This run uses the IHP SG13G2 PDK with a modified .lib file. The gates' delay, capacitance and power values were changed, so the results differ from those of the original IHP SG13G2. The other PDK files (.lef, .gds, wire RC) are unchanged.

<file path="config.mk">
export PLATFORM = ihp-sg13g2
export DESIGN_NAME = cla_add_sub_arbiter
export DESIGN_NICKNAME = d
export VERILOG_FILES = /design/src/rtl/cla_add_sub_pkg.sv /design/src/rtl/cla_rr_arbiter.sv /design/src/rtl/cla_signed_add_sub.sv /design/src/rtl/cla_add_sub_arbiter.sv
export SDC_FILE = /design/constraint.sdc
export NUM_CORES = 1
export LEC_CHECK = 0
export BUFFER_PORTS_ARGS = -buffer_cell sg13g2_buf_2
export CAP_MARGIN = 20
export CORE_ASPECT_RATIO = 0.9
export CORE_MARGIN = 24
export CORE_UTILIZATION = 49
export CTS_BUF_LIST = sg13g2_buf_16
export CTS_CLUSTER_SIZE = 5
export DETAILED_ROUTE_END_ITERATION = 16
export GPL_TIMING_DRIVEN = 1
export LIB_FILES = /design/modified/sg13g2_stdcell_typ_1p20V_25C.lib
export PLACE_DENSITY = 0.79
export SYNTH_ARGS = -nofsm -noshare
export SYNTH_HDL_FRONTEND = slang
export SYNTH_SLANG_ARGS = --single-unit
</file>
<file path="constraint.sdc">
create_clock -name clk_i -period 3.35 [get_ports clk_i]
set_input_delay 0.1675 -clock clk_i [delete_from_list [all_inputs] [get_ports clk_i]]
set_output_delay 0.1675 -clock clk_i [all_outputs]
set_load 0.005 [all_outputs]
</file>
<file path="src/rtl/cla_add_sub_pkg.sv">
// cla_add_sub_pkg: shared constants and helpers for the CLA add/sub arbiter
package cla_add_sub_pkg;
  localparam int CLA_DATA_IN_W = 4;
  function automatic int calc_id_w(input int num_req);
    return (num_req <= 1) ? 1 : $clog2(num_req);
  endfunction
  function automatic logic signed_ovf(input logic a_msb, input logic b_eff_msb, input logic sum_msb);
    return (a_msb == b_eff_msb) && (sum_msb != a_msb);
  endfunction
endpackage

</file>
<file path="src/rtl/cla_rr_arbiter.sv">
// cla_rr_arbiter: round-robin arbiter; pointer moves only on an accepted grant
module cla_rr_arbiter import cla_add_sub_pkg::*; #(
  parameter  int NUM_REQ = 4,
  localparam int ID_W = calc_id_w(NUM_REQ)
) (
  input  logic               clk_i,
  input  logic               rst_i,
  input  logic [NUM_REQ-1:0] req,
  input  logic               advance,
  output logic [NUM_REQ-1:0] grant,
  output logic [ID_W-1:0]    grant_id
);
  logic [ID_W-1:0] ptr;
  // scan farthest-to-nearest so the nearest requester after ptr wins
  always_comb begin
    grant = '0;
    grant_id = '0;
    for (int i = NUM_REQ; i >= 1; i--) begin
      if (req[(int'(ptr) + i) % NUM_REQ]) begin
        grant = NUM_REQ'(1) << ((int'(ptr) + i) % NUM_REQ);
        grant_id = ID_W'((int'(ptr) + i) % NUM_REQ);
      end
    end
  end
  always_ff @(posedge clk_i or posedge rst_i)
    if (rst_i) ptr <= ID_W'(NUM_REQ - 1);
    else if (advance) ptr <= grant_id;
endmodule

</file>
<file path="src/rtl/cla_signed_add_sub.sv">
// cla_signed_add_sub: signed adder/subtractor built from 4-bit carry-lookahead groups
module cla_signed_add_sub import cla_add_sub_pkg::*; #(
  parameter int DATA_IN_W = 16
) (
  input  logic [DATA_IN_W-1:0] a_i,
  input  logic [DATA_IN_W-1:0] b_i,
  input  logic                 sub_nadd_i,
  output logic [DATA_IN_W-1:0] out_o,
  output logic                 carry_o,
  output logic                 ovf_o
);
  localparam int NG = DATA_IN_W / CLA_DATA_IN_W;
  logic [DATA_IN_W-1:0] b_eff, p, g;
  assign b_eff = b_i ^ {DATA_IN_W{sub_nadd_i}};
  assign p = a_i ^ b_eff;
  assign g = a_i & b_eff;
  genvar k;
  generate
    for (k = 0; k < NG; k++) begin : grp
      logic ci, co;
      logic [CLA_DATA_IN_W-1:0] gp, gg, c;
      assign gp = p[k*CLA_DATA_IN_W +: CLA_DATA_IN_W];
      assign gg = g[k*CLA_DATA_IN_W +: CLA_DATA_IN_W];
      // groups ripple into each other; the +1 of two's-complement subtract enters as the first carry
      if (k == 0) begin : first
        assign ci = sub_nadd_i;
      end else begin : chain
        assign ci = grp[k-1].co;
      end
      assign c[0] = ci;
      assign c[1] = gg[0] | (gp[0] & ci);
      assign c[2] = gg[1] | (gp[1] & gg[0]) | (gp[1] & gp[0] & ci);
      assign c[3] = gg[2] | (gp[2] & gg[1]) | (gp[2] & gp[1] & gg[0]) | (gp[2] & gp[1] & gp[0] & ci);
      assign co = gg[3] | (gp[3] & gg[2]) | (gp[3] & gp[2] & gg[1]) | (gp[3] & gp[2] & gp[1] & gg[0]) | ((&gp) & ci);
      assign out_o[k*CLA_DATA_IN_W +: CLA_DATA_IN_W] = gp ^ c;
    end
  endgenerate
  assign carry_o = grp[NG-1].co;
  assign ovf_o = signed_ovf(a_i[DATA_IN_W-1], b_eff[DATA_IN_W-1], out_o[DATA_IN_W-1]);
endmodule

</file>
<file path="src/rtl/cla_add_sub_arbiter.sv">
// cla_add_sub_arbiter: round-robin shared CLA add/sub with a 2-stage valid/ready pipeline
module cla_add_sub_arbiter import cla_add_sub_pkg::*; #(
  parameter  int DATA_IN_W = 16,
  parameter  int NUM_REQ = 4,
  localparam int ID_W = calc_id_w(NUM_REQ)
) (
  input  logic                         clk_i,
  input  logic                         rst_i,
  input  logic [NUM_REQ-1:0]           req_valid_i,
  output logic [NUM_REQ-1:0]           req_ready_o,
  input  logic [NUM_REQ-1:0]           req_sub_nadd_i,
  input  logic [NUM_REQ*DATA_IN_W-1:0] req_a_i,
  input  logic [NUM_REQ*DATA_IN_W-1:0] req_b_i,
  output logic                         res_valid_o,
  input  logic                         res_ready_i,
  output logic [ID_W-1:0]              res_id_o,
  output logic [DATA_IN_W-1:0]         res_data_o,
  output logic                         res_carry_o,
  output logic                         res_ovf_o
);
  logic [NUM_REQ-1:0] grant;
  logic [ID_W-1:0] grant_id, s1_id;
  logic [DATA_IN_W-1:0] s1_a, s1_b, sum;
  logic s1_sub, s1_valid, s2_valid, s1_adv, can_accept, accept, sum_carry, sum_ovf;
  assign s1_adv = s1_valid & (!s2_valid | res_ready_i);
  assign can_accept = !s1_valid | s1_adv;
  assign req_ready_o = grant & {NUM_REQ{can_accept & !rst_i}};
  assign accept = |(req_ready_o & req_valid_i);
  assign res_valid_o = s2_valid;
  cla_rr_arbiter #(.NUM_REQ(NUM_REQ)) u_arb (
    .clk_i(clk_i), .rst_i(rst_i), .req(req_valid_i), .advance(accept),
    .grant(grant), .grant_id(grant_id)
  );
  cla_signed_add_sub #(.DATA_IN_W(DATA_IN_W)) u_alu (
    .a_i(s1_a), .b_i(s1_b), .sub_nadd_i(s1_sub),
    .out_o(sum), .carry_o(sum_carry), .ovf_o(sum_ovf)
  );
  always_ff @(posedge clk_i or posedge rst_i)
    if (rst_i) begin
      s1_a <= '0;
      s1_b <= '0;
      s1_sub <= 1'b0;
      s1_id <= '0;
      s1_valid <= 1'b0;
      s2_valid <= 1'b0;
      res_data_o <= '0;
      res_id_o <= '0;
      res_carry_o <= 1'b0;
      res_ovf_o <= 1'b0;
    end else begin
      if (accept) begin
        s1_a <= req_a_i[int'(grant_id)*DATA_IN_W +: DATA_IN_W];
        s1_b <= req_b_i[int'(grant_id)*DATA_IN_W +: DATA_IN_W];
        s1_sub <= req_sub_nadd_i[grant_id];
        s1_id <= grant_id;
      end
      s1_valid <= accept | (s1_valid & !s1_adv);
      if (s1_adv) begin
        res_data_o <= sum;
        res_carry_o <= sum_carry;
        res_ovf_o <= sum_ovf;
        res_id_o <= s1_id;
      end
      s2_valid <= s1_adv | (s2_valid & !res_ready_i);
    end
endmodule

</file>
<file path="ihp-sg13g2_excerpts/config.mk">
# From ihp-sg13g2/config.mk (excerpt)
# A value set with ?= is a default, which the design's own settings replace.
export DONT_USE_CELLS += \
sg13g2_lgcp_1 \
sg13g2_sighold \
sg13g2_slgcp_1 \
sg13g2_dfrbp_2
export IO_PLACER_V ?= Metal2
export IO_PLACER_H ?= Metal3
export CORE_MARGIN ?= 17.5
export PLACE_DENSITY ?= 0.65
export MIN_ROUTING_LAYER    ?= Metal2
export MAX_ROUTING_LAYER    ?= Metal5
</file>
<file path="ihp-sg13g2_excerpts/tech.lef">
# From ihp-sg13g2/lef/sg13g2_tech.lef (excerpt)
LAYER Metal2
  TYPE ROUTING ;
  DIRECTION VERTICAL ;
  PITCH 0.48 ;
  WIDTH 0.20 ;
END Metal2
LAYER Metal3
  TYPE ROUTING ;
  DIRECTION HORIZONTAL ;
  PITCH 0.42 ;
  WIDTH 0.20 ;
END Metal3
LAYER Metal4
  TYPE ROUTING ;
  DIRECTION VERTICAL ;
  PITCH 0.48 ;
  WIDTH 0.20 ;
END Metal4
LAYER Metal5
  TYPE ROUTING ;
  DIRECTION HORIZONTAL ;
  PITCH 0.42 ;
  WIDTH 0.20 ;
END Metal5
# From ihp-sg13g2/lef/sg13g2_stdcell.lef (excerpt)
SITE CoreSite
  CLASS CORE ;
  SIZE 0.48 BY 3.78 ;
END CoreSite
</file>
<file path="ihp-sg13g2_excerpts/setRC.tcl">
# From ihp-sg13g2/setRC.tcl (excerpt)
# kohm/um and pF/um, for estimates until the routed wires are extracted.
set_layer_rc -layer Metal2 -resistance 2.53519E-03 -capacitance 1.69121E-04
set_layer_rc -layer Metal3 -resistance 1.54329E-03 -capacitance 1.82832E-04
set_layer_rc -layer Metal4 -resistance 6.31424E-04 -capacitance 1.66454E-04
set_layer_rc -layer Metal5 -resistance 6.84051E-04 -capacitance 8.57431E-05
set_wire_rc -signal -resistance 2.07259E-03 -capacitance 1.73072E-04
set_wire_rc -clock -resistance 2.48603E-03 -capacitance 1.44812E-04
</file>
<file path="ihp-sg13g2_excerpts/modified/cells.lib">
/* Modified .lib (not the original IHP SG13G2 values) */
/* An excerpt, not the whole library; the values are the modified ones that the flow read. Cells:
   for some kinds of gate, the type with the most total area after synthesis of run 1. It also
   covers part of the worst setup path after synthesis of run 1. Delay tables are given for some
   arcs of that path, cut to the rows and columns near its slews and loads. Where several tables fit
   an arc's edges, the slowest sets its delay; tables that set no delay on this path are left out.
   The other tables are samples, cut to their first index points. Other cells, attributes and tables
   are omitted. */
/* /design/modified/sg13g2_stdcell_typ_1p20V_25C.lib (modified) */
library (sg13g2_stdcell_typ_1p20V_25C) {
  delay_model : table_lookup;
  capacitive_load_unit (1,pf);
  leakage_power_unit : "1pW";
  time_unit : "1ns";
  voltage_unit : "1V";
  nom_voltage : 1.2;
  power_lut_template (POWER_7x7ds1) {
    variable_1 : input_transition_time;
    variable_2 : total_output_net_capacitance;
  }
  lu_table_template (TIMING_DELAY_7x7ds1) {
    variable_1 : input_net_transition;
    variable_2 : total_output_net_capacitance;
  }
  power_lut_template (passive_POWER_7x1ds1) {
    variable_1 : input_transition_time;
  }
  cell (sg13g2_a221oi_1) {
    area : 14.5152;
    pin (Y) {
      direction : "output";
      function : "!((A1*A2)+(B1*B2)+C1)";
      timing () {
        related_pin : "A1";
        timing_sense : negative_unate;
        timing_type : combinational;
        when : "(A2 * B1 * !B2 * !C1)";
        cell_rise (TIMING_DELAY_7x7ds1) {
          index_1 ("0.0186, 0.0966");
          index_2 ("0.001, 0.0234");
          values ( \
            "0.0971789, 0.279689", \
            "0.122975, 0.307398" \
          );
        }
      }
    }
    pin (A1) {
      direction : "input";
      capacitance : 0.00379718;
      rise_capacitance : 0.0037648;
      fall_capacitance : 0.00382957;
    }
    pin (A2) {
      direction : "input";
      capacitance : 0.00384316;
      rise_capacitance : 0.00390497;
      fall_capacitance : 0.00378136;
    }
    pin (B1) {
      direction : "input";
      capacitance : 0.0037434;
      rise_capacitance : 0.00373275;
      fall_capacitance : 0.00375405;
    }
    pin (B2) {
      direction : "input";
      capacitance : 0.00386636;
      rise_capacitance : 0.00394912;
      fall_capacitance : 0.0037836;
    }
    pin (C1) {
      direction : "input";
      capacitance : 0.00365555;
      rise_capacitance : 0.00375471;
      fall_capacitance : 0.00355639;
    }
  }
  cell (sg13g2_a22oi_1) {
    area : 10.8486;
    cell_leakage_power : 87.485;
    pin (Y) {
      direction : "output";
      function : "!((A1*A2)+(B1*B2))";
    }
    pin (A1) {
      direction : "input";
      capacitance : 0.00397262;
      rise_capacitance : 0.00394313;
      fall_capacitance : 0.00400211;
    }
    pin (A2) {
      direction : "input";
      capacitance : 0.00396248;
      rise_capacitance : 0.00402824;
      fall_capacitance : 0.00389674;
    }
    pin (B1) {
      direction : "input";
      capacitance : 0.00388847;
      rise_capacitance : 0.00406406;
      fall_capacitance : 0.0037129;
    }
    pin (B2) {
      direction : "input";
      capacitance : 0.0038597;
      rise_capacitance : 0.00394085;
      fall_capacitance : 0.00377856;
    }
  }
  cell (sg13g2_and2_1) {
    area : 9.072;
    cell_leakage_power : 88.0704;
    pin (X) {
      direction : "output";
      function : "(A*B)";
      timing () {
        related_pin : "A";
        timing_sense : positive_unate;
        timing_type : combinational;
        cell_rise (TIMING_DELAY_7x7ds1) {
          index_1 ("0.0966, 0.174, 0.3294");
          index_2 ("0.001, 0.0234");
          values ( \
            "0.104396, 0.17834", \
            "0.126788, 0.201607", \
            "0.158434, 0.236345" \
          );
        }
      }
    }
    pin (A) {
      direction : "input";
      capacitance : 0.00256799;
      rise_capacitance : 0.00256981;
      fall_capacitance : 0.00256615;
    }
    pin (B) {
      direction : "input";
      capacitance : 0.00256148;
      rise_capacitance : 0.00261539;
      fall_capacitance : 0.00250757;
    }
  }
  cell (sg13g2_buf_1) {
    area : 7.2576;
    cell_leakage_power : 51.849;
    pin (X) {
      direction : "output";
      function : "A";
    }
    pin (A) {
      direction : "input";
      capacitance : 0.00278397;
      rise_capacitance : 0.00282006;
      fall_capacitance : 0.00274788;
    }
  }
  cell (sg13g2_buf_8) {
    area : 23.5872;
    pin (X) {
      direction : "output";
      function : "A";
      timing () {
        related_pin : "A";
        timing_sense : positive_unate;
        timing_type : combinational;
        cell_rise (TIMING_DELAY_7x7ds1) {
          index_1 ("0.0186, 0.0966, 0.174");
          index_2 ("0.001, 0.1872");
          values ( \
            "0.0608987, 0.140295", \
            "0.10211, 0.182788", \
            "0.128921, 0.211739" \
          );
        }
      }
    }
    pin (A) {
      direction : "input";
      capacitance : 0.0105359;
      rise_capacitance : 0.0107119;
      fall_capacitance : 0.0103599;
    }
  }
  cell (sg13g2_dfrbpq_1) {
    area : 48.9888;
    cell_leakage_power : 316.52;
    pin (Q) {
      direction : "output";
      function : "IQ";
      timing () {
        related_pin : "CLK";
        timing_sense : non_unate;
        timing_type : rising_edge;
        cell_rise (TIMING_DELAY_7x7ds1) {
          index_1 ("0.0186, 0.0966");
          index_2 ("0.001, 0.0234");
          values ( \
            "0.148496, 0.210478", \
            "0.184189, 0.246717" \
          );
        }
      }
    }
    pin (CLK) {
      direction : "input";
      capacitance : 0.00282507;
      rise_capacitance : 0.00302874;
      fall_capacitance : 0.00258746;
      internal_power () {
        rise_power (passive_POWER_7x1ds1) {
          index_1 ("0.0186, 0.0966, 0.174");
          values ( \
            "0.0124829, 0.0120464, 0.0120762" \
          );
        }
      }
    }
    pin (D) {
      direction : "input";
      capacitance : 0.00144801;
      rise_capacitance : 0.00143772;
      fall_capacitance : 0.00145831;
    }
    pin (RESET_B) {
      direction : "input";
      capacitance : 0.00518839;
      rise_capacitance : 0.00519852;
      fall_capacitance : 0.00517995;
    }
    ff (IQ,IQN) {
      clear : "RESET_B'";
      clocked_on : "CLK";
      next_state : "D";
    }
  }
  cell (sg13g2_inv_1) {
    area : 5.4432;
    cell_leakage_power : 40.9521;
    pin (Y) {
      direction : "output";
      function : "!(A)";
      timing () {
        related_pin : "A";
        timing_sense : negative_unate;
        timing_type : combinational;
        cell_rise (TIMING_DELAY_7x7ds1) {
          index_1 ("0.0186, 0.0966");
          index_2 ("0.001, 0.0234, 0.039");
          values ( \
            "0.0172743, 0.0713134, 0.107635", \
            "0.0334601, 0.106998, 0.144767" \
          );
        }
      }
    }
    pin (A) {
      direction : "input";
      capacitance : 0.00286745;
      rise_capacitance : 0.0029192;
      fall_capacitance : 0.00281571;
    }
  }
  cell (sg13g2_mux2_1) {
    area : 18.144;
    cell_leakage_power : 105.926;
    pin (X) {
      direction : "output";
      function : "(!S*A0)+(S*A1)";
      timing () {
        related_pin : "S";
        timing_sense : negative_unate;
        timing_type : combinational;
        when : "(A0 * !A1)";
        cell_fall (TIMING_DELAY_7x7ds1) {
          index_1 ("0.3294, 0.6408, 1.263");
          index_2 ("0.001, 0.0234");
          values ( \
            "0.264063, 0.34192", \
            "0.316732, 0.394618", \
            "0.389681, 0.468414" \
          );
        }
      }
      internal_power () {
        related_pin : "S";
        rise_power (POWER_7x7ds1) {
          index_1 ("0.0186, 0.0966");
          index_2 ("0.001, 0.0234, 0.039");
          values ( \
            "0.00916754, 0.00955194, 0.00957972", \
            "0.00907528, 0.0094402, 0.00949918" \
          );
        }
      }
    }
    pin (A0) {
      direction : "input";
      capacitance : 0.00294738;
      rise_capacitance : 0.00299239;
      fall_capacitance : 0.00290236;
    }
    pin (A1) {
      direction : "input";
      capacitance : 0.00305769;
      rise_capacitance : 0.00310251;
      fall_capacitance : 0.00301286;
    }
    pin (S) {
      direction : "input";
      capacitance : 0.00535333;
      rise_capacitance : 0.00540239;
      fall_capacitance : 0.00530427;
    }
  }
  cell (sg13g2_nand2_1) {
    area : 7.2576;
    cell_leakage_power : 47.9349;
    pin (Y) {
      direction : "output";
      function : "!(A*B)";
    }
    pin (A) {
      direction : "input";
      capacitance : 0.00409802;
      rise_capacitance : 0.00415725;
      fall_capacitance : 0.00403879;
    }
    pin (B) {
      direction : "input";
      capacitance : 0.00422893;
      rise_capacitance : 0.00439636;
      fall_capacitance : 0.00406148;
    }
  }
  cell (sg13g2_nand4_1) {
    area : 10.8864;
    pin (Y) {
      direction : "output";
      function : "!(A*B*C*D)";
      timing () {
        related_pin : "D";
        timing_sense : negative_unate;
        timing_type : combinational;
        cell_fall (TIMING_DELAY_7x7ds1) {
          index_1 ("0.0966, 0.174, 0.3294");
          index_2 ("0.001, 0.0234");
          values ( \
            "0.0870352, 0.231988", \
            "0.1012, 0.250749", \
            "0.121992, 0.283212" \
          );
        }
      }
    }
    pin (A) {
      direction : "input";
      capacitance : 0.00407686;
      rise_capacitance : 0.00412151;
      fall_capacitance : 0.0040322;
    }
    pin (B) {
      direction : "input";
      capacitance : 0.00427468;
      rise_capacitance : 0.00441191;
      fall_capacitance : 0.00413744;
    }
    pin (C) {
      direction : "input";
      capacitance : 0.00430128;
      rise_capacitance : 0.00445656;
      fall_capacitance : 0.004146;
    }
    pin (D) {
      direction : "input";
      capacitance : 0.00425906;
      rise_capacitance : 0.0044322;
      fall_capacitance : 0.00408594;
    }
  }
  cell (sg13g2_nor2_1) {
    area : 7.2576;
    cell_leakage_power : 63.8511;
    pin (Y) {
      direction : "output";
      function : "!(A+B)";
    }
    pin (A) {
      direction : "input";
      capacitance : 0.00340556;
      rise_capacitance : 0.00337364;
      fall_capacitance : 0.00343748;
    }
    pin (B) {
      direction : "input";
      capacitance : 0.00326935;
      rise_capacitance : 0.0033519;
      fall_capacitance : 0.00318678;
    }
  }
  cell (sg13g2_nor2b_1) {
    area : 9.072;
    pin (Y) {
      direction : "output";
      function : "!(A+!B_N)";
      timing () {
        related_pin : "A";
        timing_sense : negative_unate;
        timing_type : combinational;
        cell_fall (TIMING_DELAY_7x7ds1) {
          index_1 ("0.0186, 0.0966, 0.174");
          index_2 ("0.001, 0.0234");
          values ( \
            "0.0308295, 0.103935", \
            "0.0607417, 0.168901", \
            "0.0768186, 0.217352" \
          );
        }
      }
    }
    pin (A) {
      direction : "input";
      capacitance : 0.0032743;
      rise_capacitance : 0.00335707;
      fall_capacitance : 0.00319153;
    }
    pin (B_N) {
      direction : "input";
      capacitance : 0.00253784;
      rise_capacitance : 0.00257167;
      fall_capacitance : 0.00250403;
    }
  }
  cell (sg13g2_o21ai_1) {
    area : 9.072;
    cell_leakage_power : 105.111;
    pin (Y) {
      direction : "output";
      function : "!((A1+A2)*B1)";
      timing () {
        related_pin : "A1";
        timing_sense : negative_unate;
        timing_type : combinational;
        cell_fall (TIMING_DELAY_7x7ds1) {
          index_1 ("0.0186, 0.0966, 0.174, 0.3294, 0.6408");
          index_2 ("0.001, 0.0234");
          values ( \
            "0.0699775, 0.21349", \
            "0.11055, 0.266598", \
            "0.135728, 0.31151", \
            "0.16832, 0.384369", \
            "0.207764, 0.495972" \
          );
        }
      }
      internal_power () {
        related_pin : "B1";
        rise_power (POWER_7x7ds1) {
          index_1 ("0.0186, 0.0966");
          index_2 ("0.001, 0.0234, 0.039");
          values ( \
            "0.00162257, 0.00211461, 0.00210731", \
            "0.00147563, 0.00188848, 0.00192582" \
          );
        }
      }
    }
    pin (A1) {
      direction : "input";
      capacitance : 0.00370871;
      rise_capacitance : 0.0038106;
      fall_capacitance : 0.00360681;
    }
    pin (A2) {
      direction : "input";
      capacitance : 0.00367466;
      rise_capacitance : 0.00388029;
      fall_capacitance : 0.00346903;
    }
    pin (B1) {
      direction : "input";
      capacitance : 0.00353059;
      rise_capacitance : 0.00362958;
      fall_capacitance : 0.0034316;
    }
  }
  cell (sg13g2_or2_1) {
    area : 9.072;
    cell_leakage_power : 81.5754;
    pin (X) {
      direction : "output";
      function : "(A+B)";
    }
    pin (A) {
      direction : "input";
      capacitance : 0.00348094;
      rise_capacitance : 0.00346761;
      fall_capacitance : 0.00349425;
    }
    pin (B) {
      direction : "input";
      capacitance : 0.00323894;
      rise_capacitance : 0.00331203;
      fall_capacitance : 0.00316583;
    }
  }
  cell (sg13g2_or4_1) {
    area : 14.5152;
    pin (X) {
      direction : "output";
      function : "(A+B+C+D)";
      timing () {
        related_pin : "C";
        timing_sense : positive_unate;
        timing_type : combinational;
        cell_fall (TIMING_DELAY_7x7ds1) {
          index_1 ("0.0186, 0.0966");
          index_2 ("0.001, 0.0234");
          values ( \
            "0.221097, 0.336326", \
            "0.25518, 0.37126" \
          );
        }
      }
    }
    pin (A) {
      direction : "input";
      capacitance : 0.00364887;
      rise_capacitance : 0.00366744;
      fall_capacitance : 0.0036303;
    }
    pin (B) {
      direction : "input";
      capacitance : 0.00352098;
      rise_capacitance : 0.00357047;
      fall_capacitance : 0.0034715;
    }
    pin (C) {
      direction : "input";
      capacitance : 0.00347479;
      rise_capacitance : 0.00354667;
      fall_capacitance : 0.00340292;
    }
    pin (D) {
      direction : "input";
      capacitance : 0.00335903;
      rise_capacitance : 0.00350606;
      fall_capacitance : 0.00321199;
    }
  }
  cell (sg13g2_xnor2_1) {
    area : 14.5152;
    cell_leakage_power : 138.285;
    pin (Y) {
      direction : "output";
      function : "!(A^B)";
      timing () {
        related_pin : "A";
        timing_sense : non_unate;
        timing_type : combinational;
        cell_rise (TIMING_DELAY_7x7ds1) {
          index_1 ("0.0186, 0.0966, 0.174");
          index_2 ("0.001, 0.0234");
          values ( \
            "0.0810502, 0.277758", \
            "0.122087, 0.325689", \
            "0.14758, 0.367087" \
          );
        }
      }
    }
    pin (A) {
      direction : "input";
      capacitance : 0.00775807;
      rise_capacitance : 0.00780387;
      fall_capacitance : 0.00771227;
    }
    pin (B) {
      direction : "input";
      capacitance : 0.00702187;
      rise_capacitance : 0.00705126;
      fall_capacitance : 0.00699247;
    }
  }
}
</file>
The following results are with the modified .lib, not the original.
The excerpt's cells in the synthesized netlist of run 1
{"lib_cell": "dfrbpq_1", "count": 59, "area_um2": 2890.3}
{"lib_cell": "mux2_1", "count": 79, "area_um2": 1433.4}
{"lib_cell": "o21ai_1", "count": 81, "area_um2": 734.8}
{"lib_cell": "a22oi_1", "count": 41, "area_um2": 444.8}
{"lib_cell": "xnor2_1", "count": 29, "area_um2": 420.9}
{"lib_cell": "nand2_1", "count": 47, "area_um2": 341.1}
{"lib_cell": "buf_1", "count": 43, "area_um2": 312.1}
{"lib_cell": "nor2_1", "count": 42, "area_um2": 304.8}
{"lib_cell": "inv_1", "count": 43, "area_um2": 234.1}
{"lib_cell": "a221oi_1", "count": 10, "area_um2": 145.2}
{"lib_cell": "buf_8", "count": 6, "area_um2": 141.5}
{"lib_cell": "nand4_1", "count": 12, "area_um2": 130.6}
{"lib_cell": "nor2b_1", "count": 7, "area_um2": 63.5}
{"lib_cell": "and2_1", "count": 6, "area_um2": 54.4}
{"lib_cell": "or2_1", "count": 4, "area_um2": 36.3}
{"lib_cell": "or4_1", "count": 1, "area_um2": 14.5}
{"lib_cell": "types not in the excerpt (14)", "count": 102, "area_um2": 1072.3}
{"lib_cell": "all cells", "count": 612, "area_um2": 8774.7}

Cell delays on the worst setup path before layout of run 1
Ideal clock, no wire load.
{"block": "synth_launch", "path_type": "register to register", "launch_clk_at_ns": 0.0000}
{"lib_cell": "dfrbpq_1", "pins": "CLK -> Q", "edges": "rise -> rise", "input_slew_ns": 0.0000, "load_pF": 0.0107, "arc_delay_ns": 0.1668, "out_arrival_ns": 0.1668}
{"lib_cell": "buf_8", "pins": "A -> X", "edges": "rise -> rise", "input_slew_ns": 0.0517, "load_pF": 0.0393, "arc_delay_ns": 0.0948, "out_arrival_ns": 0.2616}
{"lib_cell": "nor2b_1", "pins": "A -> Y", "edges": "rise -> fall", "input_slew_ns": 0.0373, "load_pF": 0.0036, "arc_delay_ns": 0.0475, "out_arrival_ns": 0.3091}
{"lib_cell": "o21ai_1", "pins": "A1 -> Y", "edges": "fall -> rise", "input_slew_ns": 0.0373, "load_pF": 0.0088, "arc_delay_ns": 0.1945, "out_arrival_ns": 0.5036}
{"lib_cell": "nand4_1", "pins": "D -> Y", "edges": "rise -> fall", "input_slew_ns": 0.1863, "load_pF": 0.0044, "arc_delay_ns": 0.1254, "out_arrival_ns": 0.6290}
{"lib_cell": "buf_4", "pins": "A -> X", "edges": "fall -> fall", "input_slew_ns": 0.0759, "load_pF": 0.0362, "arc_delay_ns": 0.1249, "out_arrival_ns": 0.7539}
{"lib_cell": "a21o_1", "pins": "A2 -> X", "edges": "fall -> fall", "input_slew_ns": 0.0474, "load_pF": 0.0035, "arc_delay_ns": 0.1085, "out_arrival_ns": 0.8624}
{"lib_cell": "o21ai_1", "pins": "A2 -> Y", "edges": "fall -> rise", "input_slew_ns": 0.0268, "load_pF": 0.0064, "arc_delay_ns": 0.1506, "out_arrival_ns": 1.0130}
{"lib_cell": "and2_1", "pins": "A -> X", "edges": "rise -> rise", "input_slew_ns": 0.1512, "load_pF": 0.0107, "arc_delay_ns": 0.1525, "out_arrival_ns": 1.1655}
{"lib_cell": "buf_8", "pins": "A -> X", "edges": "rise -> rise", "input_slew_ns": 0.0632, "load_pF": 0.0182, "arc_delay_ns": 0.0919, "out_arrival_ns": 1.2574}
{"lib_cell": "nor4_1", "pins": "A -> Y", "edges": "rise -> fall", "input_slew_ns": 0.0270, "load_pF": 0.0034, "arc_delay_ns": 0.0553, "out_arrival_ns": 1.3126}
{"lib_cell": "or4_1", "pins": "C -> X", "edges": "fall -> fall", "input_slew_ns": 0.0590, "load_pF": 0.0038, "arc_delay_ns": 0.2533, "out_arrival_ns": 1.5660}
{"lib_cell": "a221oi_1", "pins": "A1 -> Y", "edges": "fall -> rise", "input_slew_ns": 0.0598, "load_pF": 0.0048, "arc_delay_ns": 0.1415, "out_arrival_ns": 1.7075}
{"lib_cell": "buf_4", "pins": "A -> X", "edges": "rise -> rise", "input_slew_ns": 0.1176, "load_pF": 0.0356, "arc_delay_ns": 0.1630, "out_arrival_ns": 1.8705}
{"lib_cell": "o21ai_1", "pins": "A1 -> Y", "edges": "rise -> fall", "input_slew_ns": 0.0603, "load_pF": 0.0060, "arc_delay_ns": 0.1252, "out_arrival_ns": 1.9957}
{"lib_cell": "nor4_2", "pins": "D -> Y", "edges": "fall -> rise", "input_slew_ns": 0.0928, "load_pF": 0.0337, "arc_delay_ns": 0.4015, "out_arrival_ns": 2.3972}
{"lib_cell": "o21ai_1", "pins": "A1 -> Y", "edges": "rise -> fall", "input_slew_ns": 0.4785, "load_pF": 0.0060, "arc_delay_ns": 0.2430, "out_arrival_ns": 2.6402}
{"lib_cell": "nor4_2", "pins": "D -> Y", "edges": "fall -> rise", "input_slew_ns": 0.1659, "load_pF": 0.0200, "arc_delay_ns": 0.3123, "out_arrival_ns": 2.9526}
{"lib_cell": "mux2_1", "pins": "S -> X", "edges": "rise -> fall", "input_slew_ns": 0.3347, "load_pF": 0.0035, "arc_delay_ns": 0.2735, "out_arrival_ns": 3.2261}
{"lib_cell": "o21ai_1", "pins": "A2 -> Y", "edges": "fall -> rise", "input_slew_ns": 0.0441, "load_pF": 0.0014, "arc_delay_ns": 0.1076, "out_arrival_ns": 3.3337}
{"block": "synth_capture", "t_arrival_ns": 3.3337, "t_required_ns": 3.2170, "slack_ns": -0.1166}

The following results are with the modified .lib, not the original.
==> impl_metrics.env, run 1 <==
export IMPL_status="finished, violations left"
export IMPL_violations="fanout limit, setup timing"
export IMPL_dpl_cell_area_um2=10300
export IMPL_finClkSkew_ns=0.00580
export IMPL_cp_start_kind="flip-flop"
export IMPL_arrival_ns=3.52
export IMPL_core_area_um2=17000
export IMPL_max_freq_mhz=295
export IMPL_final_util_pct=66.0
export IMPL_syn_cell_area_um2=8780
export IMPL_insertion_delay_ns=0.25
export IMPL_row_count=32
export IMPL_initial_core_util_pct=51.6
export IMPL_ys_seq_area_share_pct=32.9
export IMPL_hp_class="in -> reg"
export IMPL_synth_ff_type="dfrbpq_1"
export IMPL_multi_input_area_um2=5180
export IMPL_die_w_um=189
export IMPL_hold_viol_final=0
export IMPL_grt_overflow=0
export IMPL_antenna_left=0
export IMPL_metal2_length_um=11700
export IMPL_path_clk_slew_ns=0.03
export IMPL_grt_start_max_net_pins=17
export IMPL_via_per_inst=6.42
export IMPL_ys_types=30
export IMPL_dr_total_vias=5303
export IMPL_crit_path_end_kind="flip-flop"
export IMPL_ys_seq_elements=59
export IMPL_cp_slowest_cell="nor4_2"
export IMPL_area_delta_synth_final_pct=28.0
export IMPL_wl_per_cell_um=28.5
export IMPL_io_buffers=163
export IMPL_whs_ns=0.131
export IMPL_cp_max_fo=7
export IMPL_wl_um=23500
export IMPL_drcViolationCount=0
export IMPL_drv_cap=0
export IMPL_finalCriticalPeriod_ns=3.39
export IMPL_layout_nets=962
export IMPL_cts_sinks=59
export IMPL_syn_avg_cell_area_um2=14.3
export IMPL_cp_data_required_time_ns=3.47
export IMPL_fill_cells=847
export IMPL_critPathBufInv=5
export IMPL_yosysWarningCount=1
export IMPL_first_pass_iters=5
export IMPL_rsz0062_at_grt="yes"
export IMPL_final_cell_mix="buf_2, o21ai_1, mux2_1"
export IMPL_metal3_length_um=10500
export IMPL_dp_slack_ns=-0.0840
export IMPL_die_area_um2=33100
export IMPL_cpMostUsedCell="buf_2"
export IMPL_path_class="reg -> reg"
export IMPL_antenna_found_initial=0
export IMPL_synth_fp_nets=751
export IMPL_pin_count=164
export IMPL_cp_top_family="compound AO/OA/AOI/OAI gates"
export IMPL_hpwl_um=19100
export IMPL_stdcell_area_um2=11200
export IMPL_holdBufCountCts=0
export IMPL_final_seq_area_um2=2900
export IMPL_fin_ws_ns=-0.0435
export IMPL_numCtsBuffers=17
export IMPL_place_congestion=0.618
export IMPL_period_share_pct=101
export IMPL_first_global_vias=5285
export IMPL_drtIter0Drc=494
export IMPL_n_tap_cell=0
export IMPL_clockBufferDepth=2
export IMPL_syn_inst=612
export IMPL_grt_pass1_wl_um=35300
export IMPL_critical_path_cell_chain="buf_2 > nor2b_1 > o21ai_1 > a221oi_1 > a221oi_1 > buf_2 > a21oi_1 > or4_1 > a221oi_1 > buf_2 > a21oi_2 > nor4_2 > buf_2 > o21ai_1 > nor4_2 > buf_2 > mux2_1 > o21ai_1"
export IMPL_n_antenna_cell=0
export IMPL_mostFrequentLayoutCell="buf_2"
export IMPL_wl_metal4_um=1230
export IMPL_setup_violations=1
export IMPL_slew_violations=0
export IMPL_grt_usage_pct=9.20
export IMPL_cts_tree="built"
export IMPL_layout_drive_gt1_share_pct=24.8
export IMPL_max_stage_delay_ns=0.28
export IMPL_fanout_violations=1
export IMPL_die_height_um=175
export IMPL_htreeDepth=4
export IMPL_cts_root_buf="buf_16"
export IMPL_max_slew_margin_pct=81.7
export IMPL_worst_slew_pin_slew_ns=0.460
==> layout make-up <==
type                    count  share of cell area [%]
clock buffers              17                    6.86
clock inverters             5                   0.242
flip-flops and latches     59                    25.8
inverters                  43                    2.08
multi-input cells         457                    46.1
repair buffers            245                    18.9
==> worst register-to-register path: stages (launching register included) <==
cell and delay, ns:
dfrbpq_1 0.23, buf_2 0.14, nor2b_1 0.14, o21ai_1 0.20, a221oi_1 0.14, a221oi_1 0.21
buf_2 0.16, a21oi_1 0.07, or4_1 0.26, a221oi_1 0.22, buf_2 0.18, a21oi_2 0.04
nor4_2 0.28, buf_2 0.16, o21ai_1 0.11, nor4_2 0.24, buf_2 0.16, mux2_1 0.20
o21ai_1 0.12
==> through the flow <==
stage | setup TNS (ns) | std cells
2_1_floorplan | -0.178 | 612
3_3_place_gp | 0 | 797
3_5_place_dp | -0.180 | 797
4_1_cts | 0 | 822
5_1_grt | -0.816 | 826
6_report | -0.0435 | 826
==> layer usage <==
layer   vias to the layer above  GRT usage (%)  share of wire [%]
Metal3                      251           14.7                 45
Metal1                     2617              -                  -
Metal2                     2427           22.8                 50
Metal4                        8          0.201                5.2
Metal5                        -              0               0.16
==> sequential cells by signal, indices dropped and copies added (netlist names) <==
name / cells
res_data_o: 16
s1_a: 16
s1_b: 16
res_id_o: 2
s1_id: 2
u_arb.ptr: 2
res_carry_o: 1
res_ovf_o: 1
res_valid_o: 1
s1_sub: 1
s1_valid: 1
==> path summary, 6_finish.rpt <==
path / start / endpoint / slack, ns / cells past startpoint
min in group asynchronous: rst_i / s1_b[4] / 0.23 / 2
worst min register to register: res_data_o[1] / res_data_o[1] / 0.29 / 2
worst max-delay path: s1_a[6] / res_ovf_o / -0.04 / 18
worst max register to register: s1_a[6] / res_ovf_o / -0.04 / 18
max in group asynchronous: rst_i / res_data_o[4] / 2.29 / 5
worst min-delay path: res_ready_i / res_valid_o / 0.13 / 3
==> cells in the mapped netlist (7+ instances only) <==
master	count	area share (%)
a22oi_1	41	5.1
a21o_1	10	1.4
inv_1	43	2.7
nand2_1	47	3.9
o21ai_1	81	8.4
xor2_1	7	1.2
dfrbpq_1	59	33
a21oi_1	34	3.5
nor2b_1	7	0.72
nor2_1	42	3.5
nor3_1	8	0.83
nand2b_1	15	1.6
buf_1	43	3.6
nand4_1	12	1.5
xnor2_1	29	4.8
nand3_1	14	1.4
a221oi_1	10	1.7
mux2_1	79	16
==> what timing repair did <==
action | CTS | global route
endpoints found under the setup margin | 4 | 4
setup buffers | 3 | 4
resized for setup | 0 | 17
pin swaps | 2 | 19
==> kinds of logic (layout without fill, tap and decap cells) <==
kind of cell              Yosys count  in the layout  share of synthesized area [%]
buffers and inverters              96            310                           8.44
xor gates and xnor gates           36             36                           5.96
AOI/OAI and AO/OA                 176            176                           20.1
muxes                              79             79                           16.3
and+or+nand+nor                   166            166                           16.3
DFF                                59             59                           32.9
Power of run 1 is left out: the tool's default activity adds up to more than one toggle a clock period on the data nets, which glitch-free logic cannot reach.
==> run 2, diff against run 1 <==
Settings changed: CORE_UTILIZATION 49 to 50, PLACE_DENSITY 0.79 to 0.77.
Clock period 3.35 ns to 3.84 ns, I/O delays scaled along.
The following results are with the modified .lib, not the original.
==> impl_metrics.env, run 2 (synthesis gave the netlist of run 1 again) <==
export IMPL_hold_viol_final=0
export IMPL_dr_total_vias=5198
export IMPL_insertion_delay_ns=0.25
export IMPL_cts_tree="built"
export IMPL_die_height_um=174
export IMPL_wl_per_cell_um=28.1
export IMPL_cts_sinks=59
export IMPL_grt_pass1_wl_um=35200
export IMPL_max_freq_mhz=282
export IMPL_area_delta_synth_final_pct=25.9
export IMPL_place_congestion=0.600
export IMPL_status="finished, violations left"
export IMPL_fill_cells=850
export IMPL_hpwl_um=18600
export IMPL_pin_count=164
export IMPL_cp_data_required_time_ns=3.95
export IMPL_final_cell_mix="buf_2, o21ai_1, mux2_1"
export IMPL_n_tap_cell=0
export IMPL_holdBufCountCts=0
export IMPL_n_antenna_cell=0
export IMPL_first_global_vias=5229
export IMPL_path_clk_slew_ns=0.03
export IMPL_multi_input_area_um2=5150
export IMPL_numCtsBuffers=17
export IMPL_crit_path_end_kind="flip-flop"
export IMPL_path_class="reg -> reg"
export IMPL_cts_root_buf="buf_16"
export IMPL_cp_max_fo=8
export IMPL_top_regs="res_data_o: 16 flops, s1_a: 16 flops, s1_b: 16 flops"
export IMPL_antenna_left=0
export IMPL_die_area_um2=32600
export IMPL_finalCriticalPeriod_ns=3.55
export IMPL_via_per_inst=6.41
export IMPL_period_share_pct=92.4
export IMPL_cp_start_kind="flip-flop"
export IMPL_violations="fanout limit"
export IMPL_grt_start_max_net_pins=17
export IMPL_setup_violations=0
export IMPL_drcViolationCount=0
export IMPL_initial_core_util_pct=52.1
export IMPL_row_count=32
export IMPL_htreeDepth=4
export IMPL_first_pass_iters=4
export IMPL_antenna_found_initial=0
export IMPL_max_slew_margin_pct=75.3
export IMPL_core_area_um2=16800
export IMPL_grt_overflow=0
export IMPL_grt_usage_pct=9.20
export IMPL_arrival_ns=3.66
export IMPL_layout_drive_gt1_share_pct=23.7
export IMPL_die_w_um=188
export IMPL_drtIter0Drc=280
export IMPL_hp_class="in -> reg"
export IMPL_final_seq_area_um2=2890
export IMPL_finClkSkew_ns=0.00485
export IMPL_layout_nets=947
export IMPL_wl_um=22800
export IMPL_io_buffers=163
export IMPL_clockBufferDepth=2
export IMPL_slew_violations=0
export IMPL_worst_slew_pin_slew_ns=0.620
export IMPL_drv_cap=0
export IMPL_mostFrequentLayoutCell="buf_2"
export IMPL_fanout_violations=1
export IMPL_finalSetupTns_ns=0
[run 2: cell type report]
cell class	instances	share of cell area (%)
Clock inverter	5	0.246
Sequential cell	59	26.1
Clock buffer	17	6.98
Timing Repair Buffer	230	17.9
Inverter	43	2.12
Multi-Input combinational cell	457	46.6
[run 2: worst paths after layout]
path	from	end	slack, ns	cells past startpoint
min in group asynchronous	rst_i	res_valid_o	0.22	2
setup reg to reg	s1_sub	res_ovf_o	0.29	18
max in group asynchronous	rst_i	s1_a[5]	2.72	5
hold reg to reg	s1_id[1]	s1_id[1]	0.29	1
setup / recovery	s1_sub	res_ovf_o	0.29	18
hold / removal	res_ready_i	res_valid_o	0.16	3
[run 2: repair_timing]
| item | 4_1_cts | 5_1_grt |
|---|---|---|
| setup endpoints to repair | 2 | 4 |
| pin swaps | 1 | 8 |
| setup buffers | 1 | 9 |
| resized for setup | 0 | 6 |
[run 2: metal layers]
layer   routed length [um]  GRT usage, %  part of all wire (%)
Metal2               11700          23.3                    52
Metal4                 950        0.0942                   4.2
Metal3               10000          14.4                    44
Metal5                  48             0                  0.21
[run 2: worst max-delay path: stages (launching register included)]
cell      delay [ns]
dfrbpq_1        0.25
nor2b_1         0.16
o21ai_1         0.19
nand4_1         0.19
a21o_1          0.16
o21ai_1         0.19
and2_2          0.20
nor4_1          0.11
or4_1           0.28
a221oi_1        0.23
buf_1           0.15
a21oi_1         0.05
nor4_2          0.28
buf_2           0.19
a21oi_1         0.05
nor4_2          0.21
buf_2           0.18
mux2_1          0.21
o21ai_1         0.13
[run 2: metrics by stage]
stage | util (%) | std cells | worst slack [ns] | cell area (um^2) | hold slack [ns]
floorplan | - | 612 | 0.373 | 8780 | 0.269
global placement | 60.4 | 779 | 0.145 | 10200 | 0.281
detailed placement | 60.4 | 779 | -0.0529 | 10200 | 0.287
CTS | 65.2 | 802 | 0.0283 | 11000 | 0.137
global route | 65.6 | 811 | -0.0481 | 11100 | 0.150
finish | 65.6 | 811 | 0.292 | 11100 | 0.156
Power of run 2 is left out for the same reason.
==> run 3, diff against run 2 <==
Settings changed: ABC_AREA set to 1, CAP_MARGIN 20 to not set, PLACE_DENSITY 0.77 to 0.79.
The following results are with the modified .lib, not the original.
==> impl_metrics.env, run 3 <==
export IMPL_hp_class="in -> reg"
export IMPL_rsz0062_at_grt="no"
export IMPL_via_per_inst=5.78
export IMPL_area_delta_synth_final_pct=28.4
export IMPL_antenna_found_initial=0
export IMPL_violations="fanout limit"
export IMPL_row_count=30
export IMPL_numCtsBuffers=17
export IMPL_setup_violations=0
export IMPL_cp_data_required_time_ns=3.98
export IMPL_initial_core_util_pct=52.1
export IMPL_synth_top_cell_by_area="dfrbpq_1"
export IMPL_drtIter0Drc=308
export IMPL_top_regs="res_data_o: 16 flops, s1_a: 16 flops, s1_b: 16 flops"
export IMPL_final_util_pct=66.9
export IMPL_cts_resized=0
export IMPL_io_buffers=163
export IMPL_netlist_top_cells_area="dfrbpq_1, mux2_1, nand2_1"
export IMPL_n_tap_cell=0
export IMPL_arrival_ns=3.07
export IMPL_insertion_delay_ns=0.26
export IMPL_synth_fp_nets=671
export IMPL_yosysWarningCount=1
export IMPL_worst_slew_pin_slew_ns=0.311
export IMPL_finClkSkew_ns=0.00929
export IMPL_layout_nets=869
export IMPL_cp_max_fo=8
export IMPL_hold_viol_final=0
export IMPL_place_congestion=0.598
export IMPL_ys_seq_area_share_pct=37.3
export IMPL_ys_types=28
export IMPL_htreeDepth=4
export IMPL_drv_cap=0
export IMPL_cp_start_kind="flip-flop"
export IMPL_die_height_um=166
export IMPL_final_cell_mix="nand2_1, buf_2, mux2_1"
export IMPL_first_global_vias=4408
export IMPL_crit_path_end_kind="flip-flop"
export IMPL_multi_input_area_um2=4270
export IMPL_period_share_pct=76.3
export IMPL_cp_slowest_cell="dfrbpq_1"
export IMPL_yosys_area_top_type_share_pct=37.3
export IMPL_finalCriticalPeriod_ns=2.93
export IMPL_metal3_length_um=8180
export IMPL_first_pass_iters=5
export IMPL_max_slew_margin_pct=87.6
export IMPL_n_antenna_cell=0
export IMPL_grt_start_max_net_pins=17
export IMPL_syn_cell_area_um2=7750
export IMPL_fill_cells=724
export IMPL_holdBufCountCts=0
export IMPL_grt_overflow=0
export IMPL_syn_avg_cell_area_um2=14.6
export IMPL_synth_ff_type="dfrbpq_1"
export IMPL_path_class="reg -> reg"
export IMPL_stdcell_area_um2=9950
export IMPL_layout_drive_gt1_share_pct=27.6
export IMPL_die_w_um=179
export IMPL_critical_path_cell_chain="buf_1 > inv_2 > buf_1 > a21oi_1 > a21o_1 > nand3_1 > inv_1 > nand2_1 > nand2_1 > inv_1 > o21ai_1 > nand3_1 > a21oi_2 > or2_1 > buf_1 > buf_1 > buf_1 > buf_1 > nand2_1 > nand3_1"
export IMPL_cts_tree="built"
export IMPL_status="finished, violations left"
export IMPL_max_stage_delay_ns=0.26
export IMPL_cts_sinks=59
export IMPL_antenna_left=0
export IMPL_dr_total_vias=4236
export IMPL_ys_seq_elements=59
export IMPL_core_area_um2=14900
export IMPL_critPathBufInv=9
export IMPL_cpMostUsedCell="buf_1"
export IMPL_wl_um=19700
export IMPL_fanout_violations=1
export IMPL_mostFrequentLayoutCell="nand2_1"
export IMPL_grt_pass1_wl_um=29600
export IMPL_cts_root_buf="buf_16"
export IMPL_finalSetupTns_ns=0
export IMPL_path_clk_slew_ns=0.03
export IMPL_fin_ws_ns=0.911
export IMPL_max_freq_mhz=341
export IMPL_metal2_length_um=10900
export IMPL_cts_setup_buffers=0
export IMPL_drcViolationCount=0
export IMPL_dpl_cell_area_um2=9150
export IMPL_pin_count=164
export IMPL_netlist_top_cells_count="nand2_1, mux2_1, dfrbpq_1, nand3_1"
export IMPL_wl_per_cell_um=26.9
export IMPL_synth_most_common_cell="nand2_1"
export IMPL_hpwl_um=16500
export IMPL_wl_metal4_um=644
export IMPL_die_area_um2=29800
export IMPL_clockBufferDepth=2
export IMPL_grt_usage_pct=8.89
export IMPL_final_seq_area_um2=2890
export IMPL_syn_inst=532
export IMPL_slew_violations=0
export IMPL_cp_top_family="buffers and inverters"
export IMPL_dp_slack_ns=1.00
run 3: path summary, 6_finish.rpt:
kind / from / to / slack (ns) / cells after the start
worst min-delay path: res_ready_i / s1_valid / 0.17 / 4
worst max-delay path: u_arb.ptr[0] / s1_b[1] / 0.91 / 20
worst max register to register: u_arb.ptr[0] / s1_b[1] / 0.91 / 20
max in group asynchronous: rst_i / s1_a[0] / 2.83 / 5
min in group asynchronous: rst_i / res_ovf_o / 0.27 / 2
worst min register to register: res_data_o[15] / res_data_o[15] / 0.27 / 2
run 3: cell families after synthesis:
logic type	after synthesis	share of synthesized area, %
AND/OR/NAND/NOR	270	27.8
XOR/XNOR	34	6.37
buffers and inverters	59	7.59
flip-flops	59	37.3
multiplexers	66	15.5
AO/OA/AOI/OAI	44	5.46
run 3: cell type report:
| class | count | area share [%] |
|---|---|---|
| Timing Repair Buffer | 205 | 17.9 |
| Clock inverter | 5 | 0.274 |
| Clock buffer | 17 | 7.75 |
| Multi-Input combinational cell | 414 | 42.9 |
| Sequential cell | 59 | 29.1 |
| Inverter | 33 | 2.08 |
run 3: metal layers:
metal,share of wire [%],track usage (%),vias to the layer above
Metal5,0,0,-
Metal4,3.3,0.280,0
Metal3,42,13.4,114
Metal2,55,22.8,1933
Metal1,-,-,2189
run 3: tightest hold or removal path, delay by kind of cell:
kind / cells / cell delay (ns)
simple gates: 2 / 0.09
buf+inv: 2 / 0.11
run 3: per-stage QoR:
step	hold slack (ns)	cells
floorplan	0.253	532
global placement	0.264	711
detailed placement	0.267	711
CTS	0.162	733
global route	0.166	733
finish	0.172	733
Power of run 3 is left out for the same reason.
